$ cat src/rtl/main_ctr_fsm.sv
// Multicycle MIPS main control FSM: fetch/decode/execute/memory/writeback.
// Define MAIN_CTR_ADDI_EN to add the addi path (ADDI_EX, ADDI_WB).
module main_ctr_fsm #(
    parameter int FETCH_IDLE_PC = 0
) (
    input  logic       clk,
    input  logic       reset,
    input  logic [5:0] opcode,
    input  logic       zero,
    input  logic       memReady,
    output logic [1:0] aluOp,
    output logic       aluSrcA,
    output logic [1:0] aluSrcB,
    output logic [1:0] pcSource,
    output logic       iorD,
    output logic       memRead,
    output logic       memWrite,
    output logic       irWrite,
    output logic       pcWrite,
    output logic       pcWriteCond,
    output logic       regDst,
    output logic       memToReg,
    output logic       regWrite,
    output logic       illegalOp,
    output logic [3:0] state
);

    localparam logic [3:0] S_FETCH  = 4'd0;
    localparam logic [3:0] S_DECODE = 4'd1;
    localparam logic [3:0] S_MEMADR = 4'd2;
    localparam logic [3:0] S_MEMRD  = 4'd3;
    localparam logic [3:0] S_MEMWB  = 4'd4;
    localparam logic [3:0] S_MEMWR  = 4'd5;
    localparam logic [3:0] S_EXEC   = 4'd6;
    localparam logic [3:0] S_RWB    = 4'd7;
    localparam logic [3:0] S_BRANCH = 4'd8;
    localparam logic [3:0] S_JUMP   = 4'd9;
`ifdef MAIN_CTR_ADDI_EN
    localparam logic [3:0] S_ADDI_EX = 4'd10;
    localparam logic [3:0] S_ADDI_WB = 4'd11;
    localparam logic [5:0] OP_ADDI   = 6'b001000;
`endif

    localparam logic [5:0] OP_RTYPE = 6'b000000;
    localparam logic [5:0] OP_LW    = 6'b100011;
    localparam logic [5:0] OP_SW    = 6'b101011;
    localparam logic [5:0] OP_BEQ   = 6'b000100;
    localparam logic [5:0] OP_J     = 6'b000010;

    logic [3:0] state_q, state_d;
    logic [5:0] opc_q, opc_d;

    // The branch decision on zero is made in the datapath, not here.
    logic zero_unused;
    assign zero_unused = zero;

    assign state = state_q;

    always_ff @(posedge clk or posedge reset) begin
        if (reset) begin
            state_q <= S_FETCH;
            opc_q   <= '0;
        end else begin
            state_q <= state_d;
            opc_q   <= opc_d;
        end
    end

    always_comb begin
        state_d     = state_q;
        opc_d       = opc_q;
        aluOp       = 2'b00;
        aluSrcA     = 1'b0;
        aluSrcB     = 2'b00;
        pcSource    = 2'b00;
        iorD        = 1'b0;
        memRead     = 1'b0;
        memWrite    = 1'b0;
        irWrite     = 1'b0;
        pcWrite     = 1'b0;
        pcWriteCond = 1'b0;
        regDst      = 1'b0;
        memToReg    = 1'b0;
        regWrite    = 1'b0;
        illegalOp   = 1'b0;

        case (state_q)
            S_FETCH: begin
                memRead = 1'b1;
                aluSrcB = 2'b01;
                irWrite = memReady;
                pcWrite = (FETCH_IDLE_PC != 0) ? memReady : 1'b1;
                if (memReady) state_d = S_DECODE;
            end
            S_DECODE: begin
                aluSrcB = 2'b11;
                opc_d   = opcode;
                case (opcode)
                    OP_RTYPE:     state_d = S_EXEC;
                    OP_LW, OP_SW: state_d = S_MEMADR;
                    OP_BEQ:       state_d = S_BRANCH;
                    OP_J:         state_d = S_JUMP;
`ifdef MAIN_CTR_ADDI_EN
                    OP_ADDI:      state_d = S_ADDI_EX;
`endif
                    default: begin
                        illegalOp = 1'b1;
                        state_d   = S_FETCH;
                    end
                endcase
            end
            S_MEMADR: begin
                aluSrcA = 1'b1;
                aluSrcB = 2'b10;
                // Uses the opcode captured in DECODE; the IR may have moved on.
                if (opc_q == OP_LW)      state_d = S_MEMRD;
                else if (opc_q == OP_SW) state_d = S_MEMWR;
                else                     state_d = S_FETCH;
            end
            S_MEMRD: begin
                memRead = 1'b1;
                iorD    = 1'b1;
                if (memReady) state_d = S_MEMWB;
            end
            S_MEMWB: begin
                regWrite = 1'b1;
                memToReg = 1'b1;
                state_d  = S_FETCH;
            end
            S_MEMWR: begin
                memWrite = 1'b1;
                iorD     = 1'b1;
                if (memReady) state_d = S_FETCH;
            end
            S_EXEC: begin
                aluSrcA = 1'b1;
                aluOp   = 2'b10;
                state_d = S_RWB;
            end
            S_RWB: begin
                regWrite = 1'b1;
                regDst   = 1'b1;
                state_d  = S_FETCH;
            end
            S_BRANCH: begin
                aluSrcA     = 1'b1;
                aluOp       = 2'b01;
                pcWriteCond = 1'b1;
                pcSource    = 2'b01;
                state_d     = S_FETCH;
            end
            S_JUMP: begin
                pcWrite  = 1'b1;
                pcSource = 2'b10;
                state_d  = S_FETCH;
            end
`ifdef MAIN_CTR_ADDI_EN
            S_ADDI_EX: begin
                aluSrcA = 1'b1;
                aluSrcB = 2'b10;
                state_d = S_ADDI_WB;
            end
            S_ADDI_WB: begin
                regWrite = 1'b1;
                state_d  = S_FETCH;
            end
`endif
            default: state_d = S_FETCH;
        endcase

        // State is already FETCH under reset; keep every write strobe quiet too.
        if (reset) begin
            irWrite     = 1'b0;
            pcWrite     = 1'b0;
            memWrite    = 1'b0;
            regWrite    = 1'b0;
            pcWriteCond = 1'b0;
            illegalOp   = 1'b0;
        end
    end

endmodule

$ cat config.mk
export PLATFORM = ihp-sg13g2
export DESIGN_NAME = main_ctr_fsm
export DESIGN_NICKNAME = d
export VERILOG_FILES = /design/src/rtl/main_ctr_fsm.sv
export SDC_FILE = /design/constraint.sdc
export NUM_CORES = 1
export LEC_CHECK = 0
export BUFFER_PORTS_ARGS = -buffer_cell sg13g2_buf_2
export CAP_MARGIN = 40
export CORE_AREA = 17 17 80 83
export DETAILED_ROUTE_END_ITERATION = 8
export DIE_AREA = 0 0 97 100
export PLACE_DENSITY_LB_ADDON = 0.1
export RECOVER_POWER = 50
export SLEW_MARGIN = 40
export SYNTH_ARGS = -nofsm -noshare
export SYNTH_HDL_FRONTEND = slang
export SYNTH_SLANG_ARGS = --single-unit
$ cat constraint.sdc
create_clock -name clk -period 1 [get_ports clk]
set_clock_uncertainty 0.2 [all_clocks]
set_input_delay 0 -clock clk [delete_from_list [all_inputs] [get_ports clk]]
set_output_delay 0 -clock clk [all_outputs]
set_load 0.005 [all_outputs]
; After elaboration in Yosys (flattened, before gate mapping)
; Index checks and enable logic that the tools add are counted.
[totals]
reg_bits = 10
input_bits = 10
output_inout_bits = 21
elab_cells = 58
[op_classes]
eq_ne = 18
muxes = 28
n_reduce_logical = 10
[ops]
columns = operator, count
row1 = $eq A6 B6 Y1 const B, 4
row2 = $pmux W4 S6, 1
row3 = $mux W1, 18
row4 = $eq A4 B3 Y1 const B, 4
row5 = $pmux W4 S4, 1
row6 = $mux W4, 3
row7 = $reduce_or A2 Y1, 5
row8 = $eq A4 B2 Y1 const B, 2
row9 = $eq A4 B4 Y1 const B, 2
row10 = $pmux W2 S2, 2
row11 = $eq A6 B2 Y1 const B, 1
row12 = $eq A6 B3 Y1 const B, 1
row13 = $logic_not A6 Y1, 1
row14 = $mux W3, 2
row15 = $ne A2 B2 Y1 const B, 3
row16 = $pmux W2 S3, 1
row17 = $reduce_or A5 Y1, 1
row18 = $eq A4 B1 Y1 const B, 1
row19 = $logic_not A4 Y1, 1
row20 = $reduce_and A3 Y1, 1
row21 = $reduce_or A3 Y1, 1

; Longest topological paths before layout
; Gate-level depths: netlist (run 1).
[depth]
word_depth = 5
mapped_depth = 7

; Least setup slack after synthesis (run 1)
; Ideal clock, no wire load.
[synth_path]
path_kind = reg2reg
from = reg state_q[3] (netlist: state[3])
to = reg state_q[1] (netlist: state[1])
arrival_ns = 0.789
t_required_ns = 0.676
path_slack_ns = -0.112
path_stages_with_launch = 8
n_path_buf = 3
synth_period_minus_slack_ns = 1.112
path_cell_list = dfrbpq_1 buf_8 or2_1 buf_4 or2_1 buf_4 nand2b_1 a21oi_1
[synth_between]
elab_chain_len = 3
elab_cells_between_ends = 11
cone_classes = eq/ne (8) / mux (1) / reduce/logical (2)
[synth_rtl]
columns = element, line_no
row1 = from (decl), 50  ; logic [3:0] state_q, state_d;
row2 = from (signal assigned), 64  ; state_q <= state_d;
row3 = $eq A4 B2 Y1 (tied with other cells), 87  ; case (state_q)
row4 = $ne A2 B2 Y1 (no source line), --
row5 = $reduce_and A3 Y1 (no source line), --
; Several ways; a longest one is shown, not always the timed one.
; A chain may end at the register's enable or synchronous reset.

; Final worst setup path (run 1)
[layout_path]
from = reg state_q[2] (netlist: state[2])
to = out illegalOp
[layout_between]
elab_chain_len = 3
[layout_rtl]
columns = element, line_no
row1 = $eq A4 B1 Y1, 87
row2 = $mux W1, 87
row3 = $mux W1, 172  ; if (reset) begin
row4 = to (decl), 24  ; output logic illegalOp,
; No other way between the ends.

==> results.tsv, run 1 <==
stage	metric	value	unit
yosys	Mapped Nets	97	
outcome	status	complete, but fails checks	
place	PortBufs	29	
sta	final hold violation count	2	
place	RD Place Congestion	0.495	
yosys	Ys Warns	1	
drt	WL Metal3	1430	um
drt	vias	898	
cts	clock sinks	10	
final_layout	Final Util	60.3	%
cts	# H-tree levels	1	
yosys	post-synthesis sequential area ratio	36.7	%
sta	PnR worst setup slack	-0.174	ns
sta	Slew headroom	92.3	%
sta	RSZ-0062 raised after global routing	true	
worst_setup_path	critical path type	reg2out	
worst_setup_path	worst r2r path cells	5	
worst_setup_path	slowest CP cell	dfrbpq_2	
power	Pleak	112	nW
floorplan	tapcell count	0	
sta	worst slew pin tran	0.193	ns
worst_setup_path	CP Launch Type	flip-flop	
cts	Clk Latency, worst-skew pair	0.16	ns
worst_setup_path	Worst R2R Start	state[2]$_DFFE_PP0P_	
place	post-DP HPWL	2760	um
worst_setup_path	CP cell instances	or2_1 -> buf_2 -> or2_1 -> buf_8 -> nor4_2 -> buf_2	
yosys	Syn Area/Cell	15.3	um2
sta	fmax	0.852	GHz
sta	final critical-path share of the clock period	117	%
drt	Metal4 WL	111	um
place	worst slack, placed	-0.0600	ns
place	area post-placement	0.00169	mm2
place	cell count after placement	134	
worst_setup_path	buffers and inverters on the worst path	3	
cts	clk root buf	buf_2	
worst_setup_path	worst r2r dst	state[0]$_DFFE_PP0P_	
sta	final setup violating endpoints	27	
run	max_cap viols	0	
cts	clock transition at the registers of the reported paths	0.05	ns
drt	drt wl/cell	23.7	um
global_route	largest net degree at the start of global routing	8	
final_layout	share of layout cells above drive strength 1	47.2	%
drt	DRC	0	
floorplan	IO Count	31	
power	Power Dens Cells	1150	mW/mm2
worst_setup_path	CP max FO	3	
final_layout	n_diodes	0	
sta	Final min period	1.17	ns
final_layout	final cell count without fillers	163	
floorplan	area of the core	0.00377	mm2
drt	DRT iter0 DRCs	65	
worst_setup_path	R2R setup slack	-0.17	ns
min_path	hold path depth	4	
final_layout	nets	174	
min_path	hold_sp	opcode[0]	
yosys	Cell variety after synth	27	
outcome	failing checks	hold timing, setup timing	
cts	clock buffer depth	2	
drt	Metal2 wire length	2320	um
floorplan	Die Y	100	um
final_layout	fin area	0.00228	mm2
floorplan	Initial Util	35.4	%
global_route	Metal2 Track Usage GR	15.5	%
yosys	Post-Syn Instances	87	
drt	Antenna Nets Post-Route	0	
yosys	synthesized flop and latch total	10	
global_route	busiest grt layer	Metal2	
worst_setup_path	CP delay by family, top	simple AND/OR/NAND/NOR gates	
floorplan	total die area	0.00970	mm2
cts	TritonCTS clock tree	built	
global_route	GR Overflow Total	0	
yosys	Post-Syn Area	0.00134	mm2
worst_setup_path	CP Data Required Time	0.80	ns
floorplan	# rows	16	
final_layout	area grow syn2layout	70.4	%
drt	Via density	5.51	
min_path	Hold Path Class	in2reg	
global_route	initial antenna violation count	0	
drt	wirelength, routed	3860	um
sta	Min Hold Slack	-0.0104	ns
global_route	Tot GR Track Use	5.45	%
power	VDD IR max	6.43	mV
global_route	Metal4 Usage GRT	0	%
global_route	vias in the first global route	889	
global_route	first-pass GRT wire length	5640	um
sta	max-fanout violation count	0	
floorplan	die width	97	um
worst_setup_path	Critical Path AT	0.97	ns
cts	CTS Buf Count	3	
sta	TNS Setup	-2.91	ns
worst_setup_path	CP max stage delay	0.20	ns
min_path	Worst Hold Endpoint	state[3]$_DFFE_PP0P_	
drt	DRT Pass-1 Iters	4	
worst_setup_path	CP endpoint kind	primary output	
global_route	Metal3 Track Usage GR	7.56	%
sta	Slew Viols, Final	0	
metrics by stage:
step / power (W) / hold WS (ns)
after floorplan: 0.00156 / -0.176
after global placement: 0.00190 / 0.0123
after detailed placement: 0.00191 / 0.0117
after CTS: 0.00243 / -0.159
after global routing: 0.00278 / -0.00425
final: 0.00263 / -0.0104
cells in the final DEF, fill, tap and decap left out, types with 2 or more instances in the layout:
master         instances
a21oi_1                3
a221oi_1               3
a22oi_1                2
buf_1                 22
buf_2                 43
buf_8                  9
dfrbpq_1               6
dfrbpq_2               4
dlygate4sd3_1          7
inv_1                  5
mux2_1                 5
nand2_1                2
nand2b_1               3
nand2b_2               2
nand3b_1               3
nor2_1                 2
nor2_2                 5
nor3_1                 4
nor3_2                 5
nor4_2                 3
o21ai_1                4
or2_1                  3
xnor2_1                2
xor2_1                 2
how the worst max path moves through the flow:
| stage | endpoint | startpoint | slack (ns) | depth (start not counted) |
|---|---|---|---|---|
| 3_5_place_dp | state[0]$_DFFE_PP0P_ | state[1]$_DFFE_PP0P_ | -0.06 | 5 |
| 2_1_floorplan | state[1]$_DFFE_PP0P_ | state[3]$_DFFE_PP0P_ | -0.1 | 7 |
| 4_1_cts | illegalOp | state[3]$_DFFE_PP0P_ | -0.16 | 5 |
| 3_3_place_gp | state[0]$_DFFE_PP0P_ | state[1]$_DFFE_PP0P_ | -0.07 | 5 |
| 5_1_grt | state[2]$_DFFE_PP0P_ | state[2]$_DFFE_PP0P_ | -0.23 | 6 |
| 6_report | illegalOp | state[2]$_DFFE_PP0P_ | -0.17 | 6 |
cells in the mapped netlist, drive strengths merged:
cell,instances,area share (%)
nand2b,5,3.4
dfrbpq,10,37
and4,1,1.1
xor2,2,2.2
or2,3,2.0
a221oi,3,3.3
o21ai,4,2.7
nor2,7,3.8
or3,1,0.95
nand2,3,1.6
and3,1,0.95
nor3,9,6.1
nand3b,3,2.9
a22oi,2,1.6
inv,6,2.4
xnor2,2,2.2
buf,7,7.9
mux2,5,6.8
a21oi,4,2.7
nor2b,2,1.4
nand3,1,0.68
or4,1,1.1
and2,1,0.68
nor4,4,4.9
metal layers:
layer | part of all wire (%) | vias up
Metal5 | 0 | -
Metal4 | 2.9 | 0
Metal2 | 60 | 412
Metal1 | - | 468
Metal3 | 37 | 18
where the power goes:
part | switching [W] | total [W] | internal (W)
registers | 0.0000756 | 0.000868 | 0.000793
clock network | 0.0000833 | 0.000154 | 0.0000708
logic | 0.000656 | 0.00160 | 0.000948
cells by family after synthesis:
kind of cell	Yosys count	synth area share (%)
xor+xnor	4	4.35
mux	5	6.79
simple gates	42	31.5
buf+inv	13	10.3
flops	10	36.7
compound gates	13	10.3
worst min-delay path, stage by stage:
cell and delay [ns]:
buf_2 0.07, or3_1 0.11, nor3_2 0.06, nor2b_2 0.08
state kept, by name, indices dropped and copies added (netlist names):
| signal | count |
|---|---|
| opc_q | 6 |
| state | 4 |
cell type report:
type / instances / area [um2]
Inverter: 6 / 45.4
Timing Repair Buffer: 79 / 902
Clock buffer: 4 / 34.5
Fill cell: 215 / 1500
Sequential cell: 10 / 497
Multi-Input combinational cell: 64 / 797
timing repair:
item	4_1_cts	5_1_grt
hold buffers	4	3
endpoints found under the hold margin	9	4
pin swaps	10	11
gates resized for setup	30	23
setup endpoints to repair	26	27
setup buffers	17	6
(Power assumes the default switching activity.)
==> inputs of run 2 (changes only) <==
--- a/config.mk
+++ b/config.mk
@@ -5,6 +5,7 @@
 export SDC_FILE = /design/constraint.sdc
 export NUM_CORES = 1
 export LEC_CHECK = 0
+export ABC_AREA = 1
 export BUFFER_PORTS_ARGS = -buffer_cell sg13g2_buf_2
 export CAP_MARGIN = 40
 export CORE_AREA = 17 17 80 83
@@ -16,3 +17,4 @@
 export SYNTH_ARGS = -nofsm -noshare
 export SYNTH_HDL_FRONTEND = slang
 export SYNTH_SLANG_ARGS = --single-unit
+export TNS_END_PERCENT = 50
==> run 2 against run 1 <==
Effect of this change:
- the flow still finishes with violations (hold timing, setup timing)
- flip-flop and latch count stayed put
- setup slack improved by 0.027 ns
- sequential power fell by 8.3%
- clock power about the same
- largest power group unchanged
- highest routed layer unchanged
==> results.tsv, run 2 <==
stage	metric	value	unit	change
run	max_cap viols	0		unchanged
place	area post-placement	0.00169	mm2	about the same
sta	final critical-path share of the clock period	115	%	was 117%
min_path	Hold Path Class	in2reg		unchanged
global_route	GR Overflow Total	0		unchanged
power	Power Dens Cells	843	mW/mm2	was 1150 mW/mm2
final_layout	leading cell types in the layout, fill and taps excluded	37 x buf_2, 30 x buf_1, 14 x nand2_2, 14 x nand2_1, 12 x nor2_2		was 43 x buf_2, 22 x buf_1, 9 x buf_8
yosys	Syn Area/Cell	12.0	um2	was 15.3 um2
cts	clock transition at the registers of the reported paths	0.06	ns	was 0.05 ns
floorplan	tapcell count	0		unchanged
sta	Slew headroom	92.0	%	was 92.3%
cts	CTS Buf Count	3		unchanged
cts	clock sinks	10		unchanged
sta	max-fanout violation count	0		unchanged
power	Final Power	0.00186	W	was 0.00263 W
yosys	Top FF cell, synth	dfrbpq_1		unchanged
sta	Slew Viols, Final	0		unchanged
yosys	post-synthesis sequential area ratio	38.2	%	was 36.7%
global_route	largest net degree at the start of global routing	9		was 8
place	post-DP HPWL	2590	um	was 2760 um
outcome	failing checks	hold timing, setup timing		unchanged
yosys	Cell variety after synth	20		was 27
yosys	top cells by area, synth	dfrbpq_1 38%, nand2_1 14%, nor2_1 9.1%		was dfrbpq_1 37%, mux2_1 6.8%, nor3_1 6.1%
final_layout	Final Util	58.4	%	was 60.3%
worst_setup_path	Worst R2R Start	state[1]$_DFFE_PP0P_		was state[2]$_DFFE_PP0P_
yosys	synth cell count leaders	25 x nand2_1, 16 x nor2_1, 12 x inv_1, 10 x dfrbpq_1, 7 x nand3_1		was 10 x dfrbpq_1, 9 x nor3_1, 7 x nor2_1, 6 x inv_1
floorplan	total die area	0.00970	mm2	unchanged
worst_setup_path	CP Launch Type	flip-flop		unchanged
floorplan	Initial Util	33.9	%	was 35.4%
min_path	hold_sp	opcode[1]		was opcode[0]
power	Logic pwr share	48.9	%	was 61.1%
global_route	Tot GR Track Use	5.24	%	was 5.45%
outcome	status	complete, but fails checks		unchanged
yosys	Post-Syn Instances	107		was 87
place	RD Place Congestion	0.471		was 0.495
drt	Via density	4.94		was 5.51
drt	Antenna Nets Post-Route	0		unchanged
final_layout	n_diodes	0		unchanged
min_path	hold path depth	3		was 4
final_layout	most common cell after layout, fill and taps aside	buf_2		unchanged
worst_setup_path	critical path type	reg2out		unchanged
sta	TNS Setup	-1.84	ns	was -2.91 ns
final_layout	share of layout cells above drive strength 1	47.0	%	was 47.2%
place	worst slack, placed	-0.0779	ns	was -0.0600 ns
power	Net Sw Frac	28.8	%	was 31.0%
global_route	vias in the first global route	928		was 889
sta	Final min period	1.15	ns	was 1.17 ns
floorplan	IO Count	31		unchanged
power	clock power share	8.3	%	was 5.9%
worst_setup_path	Critical Path AT	0.95	ns	was 0.97 ns
yosys	Mapped Nets	117		was 97
power	Reg power frac	42.8	%	was 33.1%
cts	clk root buf	buf_2		unchanged
yosys	Ys Warns	1		unchanged
cts	# H-tree levels	1		unchanged
worst_setup_path	CP Data Required Time	0.80	ns	about the same
worst_setup_path	Crit. Startpoint	state[1]$_DFFE_PP0P_		was state[2]$_DFFE_PP0P_
yosys	most common cell in the netlist	nand2_1		was dfrbpq_1
floorplan	# rows	16		unchanged
yosys	synthesized flop and latch total	10		unchanged
final_layout	fin area	0.00220	mm2	was 0.00228 mm2
drt	DRC	0		unchanged
floorplan	area of the core	0.00377	mm2	unchanged
sta	fmax	0.872	GHz	was 0.852 GHz
floorplan	die width	97	um	unchanged
sta	RSZ-0062 raised after global routing	true		unchanged
global_route	first-pass GRT wire length	5540	um	was 5640 um
power	VDD IR max	9.76	mV	was 6.43 mV
power	net switching power	0.000535	W	was 0.000815 W
cts	clock buffer depth	2		unchanged
power	Internal	0.00132	W	was 0.00181 W
drt	DRT iter0 DRCs	25		was 65
worst_setup_path	CP max FO	5		was 3
floorplan	Die Y	100	um	unchanged
drt	drt wl/cell	19.6	um	was 23.7 um
final_layout	max reg flops	6		unchanged
cts	Clk Latency, worst-skew pair	0.16	ns	about the same
sta	Min Hold Slack	-0.112	ns	was -0.0104 ns
sta	final setup violating endpoints	33		was 27
yosys	Post-Syn Area	0.00128	mm2	was 0.00134 mm2
yosys	Yosys top cell area share	38.2	%	was 36.7%
sta	PnR worst setup slack	-0.147	ns	was -0.174 ns
cts	# hold bufs at CTS	9		was 4
drt	DRT Pass-1 Iters	4		unchanged
worst_setup_path	worst r2r path cells	9		was 5
sta	worst slew pin tran	0.200	ns	was 0.193 ns
power	Pleak	112	nW	about the same
final_layout	nets	196		was 174
final_layout	fillers	225		was 215
drt	vias	913		was 898
worst_setup_path	CP endpoint kind	primary output		unchanged
global_route	initial antenna violation count	0		unchanged
place	PortBufs	29		unchanged
final_layout	area grow syn2layout	72.1	%	was 70.4%
drt	wirelength, routed	3630	um	was 3860 um
sta	final hold violation count	1		was 2
final_layout	Top reg by flops	opc_q		unchanged
cts	TritonCTS clock tree	built		unchanged
yosys	Synth area leader	dfrbpq_1		unchanged
run 2: cell types whose count changed after synthesis, moves of 4 or more:
cell	before	now
nand2_1	3	25
nor2_1	7	16
inv_1	6	12
nand3_1	1	7
mux2_1	5	1
run 2: final cells by class:
type                       count  area [um2]  area share [%]
sequential                    10         497            22.6
multi-input combinational     80         807            36.6
clock buffer                   4        34.5            1.56
inverter                      15         105            4.77
timing repair buffer          76         760            34.5
run 2: power groups by stage:
stage | Combinational, W | Clock [W] | Sequential (W)
global route | 0.00100 | 0.000175 | 0.000807
global placement | 0.000583 | 0 | 0.000804
finish | 0.000910 | 0.000153 | 0.000796
CTS | 0.000752 | 0.000158 | 0.000796
floorplan | 0.000338 | 0 | 0.000797
detailed placement | 0.000583 | 0 | 0.000801
run 2: metal layers:
layer	vias to the layer above	global-route usage, %	wire, um	share of wire, %
Metal1	497	-	-	-
Metal3	8	7.71	1410	39
Metal5	-	0	0	0
Metal2	408	14.2	2190	60
Metal4	0	0	34	0.94
run 2: timing repair:
action,4_1_cts,5_1_grt
pin swaps,10,8
gates resized for setup,23,29
endpoints found under the hold margin,12,1
setup endpoints to repair,22,27
cloned,0,0
setup buffers,14,5
run 2: final timing paths:
| check | slack (ns) | endpoint |
|---|---|---|
| min in group asynchronous | 0.42 | state[3]$_DFFE_PP0P_ |
| max | -0.15 | illegalOp |
| max reg2reg | -0.14 | state[2]$_DFFE_PP0P_ |
| min reg2reg | 0.11 | opc_q[5]$_DFFE_PP0P_ |
| min | -0.11 | state[3]$_DFFE_PP0P_ |
| max in group asynchronous | -0.03 | state[2]$_DFFE_PP0P_ |
run 2: cell families after synthesis:
group / Yosys count / synth area share, %
AND/OR/NAND/NOR: 68 / 43.8
flip-flops: 10 / 38.2
buffers and inverters: 17 / 8.07
XOR/XNOR: 1 / 1.13
multiplexers: 1 / 1.42
AO/OA/AOI/OAI: 10 / 7.37
run 2: critical path, cell delays in order, from the launching register on:
cell      delay, ns
dfrbpq_2       0.23
inv_4          0.04
nand2_2        0.06
nor2_2         0.10
buf_8          0.10
o21ai_1        0.07
nor3_2         0.10
buf_2          0.10
run 2: stage by stage:
step	std cells	hold slack, ns
after global routing	185	-0.116
after CTS	181	-0.122
after floorplan	107	-0.175
after detailed placement	155	-0.0106
after global placement	155	-0.0151
final	185	-0.112
==> inputs of run 3 (changes only) <==
--- a/config.mk
+++ b/config.mk
@@ -13,6 +13,7 @@
 export DIE_AREA = 0 0 97 100
 export PLACE_DENSITY_LB_ADDON = 0.1
 export RECOVER_POWER = 50
+export SKIP_LAST_GASP = 1
 export SLEW_MARGIN = 40
 export SYNTH_ARGS = -nofsm -noshare
 export SYNTH_HDL_FRONTEND = slang
==> run 3 against run 2 <==
Effect of this change:
- the flow still finishes with violations (hold timing, setup timing)
- via count is 0.22% higher
- combinational power is 2.2% lower
- setup slack better by 0.028 ns
- sequential share of layout area is 0.24 points higher
- fmax is 2.5% higher
- core utilization is 0.62 points lower
- register-to-register slack better by 0.04 ns
- count of clock-buffer cells in the layout stayed put
- global-route usage hardly changed
- final cell count stayed put
- flip-flop and latch count stayed put
- non-clock buffer count stayed put
- critical path type unchanged
- critical endpoint unchanged
- largest cell class unchanged
- highest routed layer unchanged
==> results.tsv, run 3 (synthesis results as in run 2) <==
stage	metric	value	unit	change
floorplan	Initial Util	33.9	%	unchanged
global_route	Tot GR Track Use	5.25	%	was 5.24%
global_route	GR Overflow Total	0		unchanged
floorplan	total die area	0.00970	mm2	unchanged
place	PortBufs	29		unchanged
floorplan	IO Count	31		unchanged
cts	clk root buf	buf_2		unchanged
cts	Clk Latency, worst-skew pair	0.16	ns	about the same
cts	clock transition at the registers of the reported paths	0.06	ns	about the same
floorplan	# rows	16		unchanged
final_layout	final cell count without fillers	185		unchanged
sta	final critical-path share of the clock period	112	%	was 115%
cts	# H-tree levels	1		unchanged
cts	clock buffer depth	2		unchanged
final_layout	leading cell types in the layout, fill and taps excluded	36 x buf_2, 31 x buf_1, 17 x nand2_1		was 37 x buf_2, 30 x buf_1, 14 x nand2_2, 14 x nand2_1, 12 x nor2_2
worst_setup_path	CP max FO	4		was 5
worst_setup_path	slowest CP cell	dfrbpq_2		unchanged
outcome	status	complete, but fails checks		unchanged
sta	final hold violation count	1		unchanged
sta	Final min period	1.12	ns	was 1.15 ns
outcome	failing checks	hold timing, setup timing		unchanged
global_route	largest net degree at the start of global routing	9		unchanged
min_path	Hold Path Class	in2reg		unchanged
sta	fmax	0.893	GHz	was 0.872 GHz
worst_setup_path	Critical Path AT	0.92	ns	was 0.95 ns
drt	Antenna Nets Post-Route	0		unchanged
cts	CTS Buf Count	3		unchanged
place	worst slack, placed	-0.0779	ns	unchanged
floorplan	tapcell count	0		unchanged
final_layout	max reg flops	6		unchanged
sta	Slew Viols, Final	0		unchanged
worst_setup_path	CP endpoint kind	primary output		unchanged
final_layout	Top reg by flops	opc_q		unchanged
sta	Slew headroom	92.1	%	was 92.0%
drt	Metal2 wire length	2170	um	was 2190 um
worst_setup_path	CP Launch Type	flip-flop		unchanged
sta	final setup violating endpoints	32		was 33
sta	Min Hold Slack	-0.120	ns	was -0.112 ns
global_route	initial antenna violation count	0		unchanged
drt	DRC	0		unchanged
worst_setup_path	critical path type	reg2out		unchanged
run	max_cap viols	0		unchanged
final_layout	nets	196		unchanged
power	VDD IR max	15.2	mV	was 9.76 mV
final_layout	fin area	0.00218	mm2	was 0.00220 mm2
sta	max-fanout violation count	0		unchanged
cts	TritonCTS clock tree	built		unchanged
cts	# hold bufs at CTS	9		unchanged
drt	wirelength, routed	3610	um	was 3630 um
drt	WL Metal3	1390	um	was 1410 um
worst_setup_path	CP max stage delay	0.23	ns	about the same
power	Power Dens Cells	844	mW/mm2	was 843 mW/mm2
sta	RSZ-0062 raised after global routing	true		unchanged
global_route	vias in the first global route	928		unchanged
worst_setup_path	CP cell instances	inv_4 -> nand2_2 -> nor2_2 -> buf_8 -> o21ai_1 -> nor3_2 -> buf_2		unchanged
place	RD Place Congestion	0.471		unchanged
final_layout	most common cell after layout, fill and taps aside	buf_2		unchanged
drt	vias	915		was 913
floorplan	die width	97	um	unchanged
floorplan	Die Y	100	um	unchanged
place	post-DP HPWL	2590	um	unchanged
drt	drt wl/cell	19.5	um	was 19.6 um
place	cell count after placement	155		unchanged
place	area post-placement	0.00169	mm2	unchanged
sta	worst slew pin tran	0.197	ns	was 0.200 ns
drt	Top Metal Used	Metal4		unchanged
drt	Metal4 WL	52	um	was 34 um
sta	TNS Setup	-1.62	ns	was -1.84 ns
power	Pleak	114	nW	was 112 nW
global_route	first-pass GRT wire length	5540	um	about the same
drt	DRT Pass-1 Iters	4		unchanged
final_layout	area grow syn2layout	70.3	%	was 72.1%
drt	DRT iter0 DRCs	34		was 25
worst_setup_path	CP Data Required Time	0.80	ns	about the same
final_layout	share of layout cells above drive strength 1	43.2	%	was 47.0%
sta	PnR worst setup slack	-0.120	ns	was -0.147 ns
floorplan	area of the core	0.00377	mm2	unchanged
final_layout	n_diodes	0		unchanged
cts	clock sinks	10		unchanged
drt	Via density	4.95		was 4.94
[run 3: cell types whose count changed in the layout (fill, tap and decap cells not counted)]
| cell | before | now |
|---|---|---|
| inv_1 | 8 | 10 |
| nand2_2 | 14 | 11 |
| inv_2 | 4 | 2 |
| nor3_1 | 2 | 3 |
| buf_1 | 30 | 31 |
| nand2_1 | 14 | 17 |
| buf_2 | 37 | 36 |
| nor3_2 | 4 | 3 |
[run 3: power by group]
part | switching [W] | internal [W]
registers | 0.0000575 | 0.000741
logic | 0.000382 | 0.000508
clock network | 0.0000811 | 0.0000708
[run 3: per-stage QoR]
| step | utilization [%] | power (W) |
|---|---|---|
| CTS | 54.2 | 0.00168 |
| global route | 57.8 | 0.00197 |
| detailed placement | 44.8 | 0.00138 |
| global placement | 44.8 | 0.00139 |
| finish | 57.8 | 0.00184 |
| floorplan | - | 0.00113 |
[run 3: per-layer routing]
metal,vias to the layer above,global-route usage (%)
Metal5,-,0
Metal4,0,0
Metal3,11,7.75
Metal2,407,14.2
Metal1,497,-
[run 3: final cells by class]
| type | count | area [um2] |
|---|---|---|
| sequential | 10 | 497 |
| multi-input combinational | 80 | 789 |
| fill | 223 | 1590 |
| clock buffer | 4 | 34.5 |
| timing repair buffer | 76 | 758 |
| inverter | 15 | 102 |
[run 3: path summary, 6_finish.rpt]
check                                startpoint                   end  slack [ns]  depth (start not counted)
setup / recovery           state[3]$_DFFE_PP0P_             illegalOp       -0.12                          7
hold / removal                        opcode[1]  state[3]$_DFFE_PP0P_       -0.12                          3
setup reg to reg           state[3]$_DFFE_PP0P_  state[0]$_DFFE_PP0P_       -0.10                          8
hold reg to reg            opc_q[5]$_DFFE_PP0P_  opc_q[5]$_DFFE_PP0P_        0.11                          2
max in group asynchronous                 reset  state[2]$_DFFE_PP0P_       -0.03                          4
min in group asynchronous                 reset  state[3]$_DFFE_PP0P_        0.42                          3
[run 3: worst max-delay path: cells and delay by family (launching register included)]
kind | cells | cell delay (ns)
AND/OR/NAND/NOR | 3 | 0.24
flip-flops | 1 | 0.23
buffers and inverters | 3 | 0.23
AO/OA/AOI/OAI | 1 | 0.07
[run 3: what timing repair did]
| action | in CTS | in global routing |
|---|---|---|
| endpoints found under the hold margin | 12 | 1 |
| endpoints found under the setup margin | 22 | 27 |
| setup buffers | 14 | 4 |
| pin swaps | 10 | 8 |
| gates resized for setup | 20 | 23 |
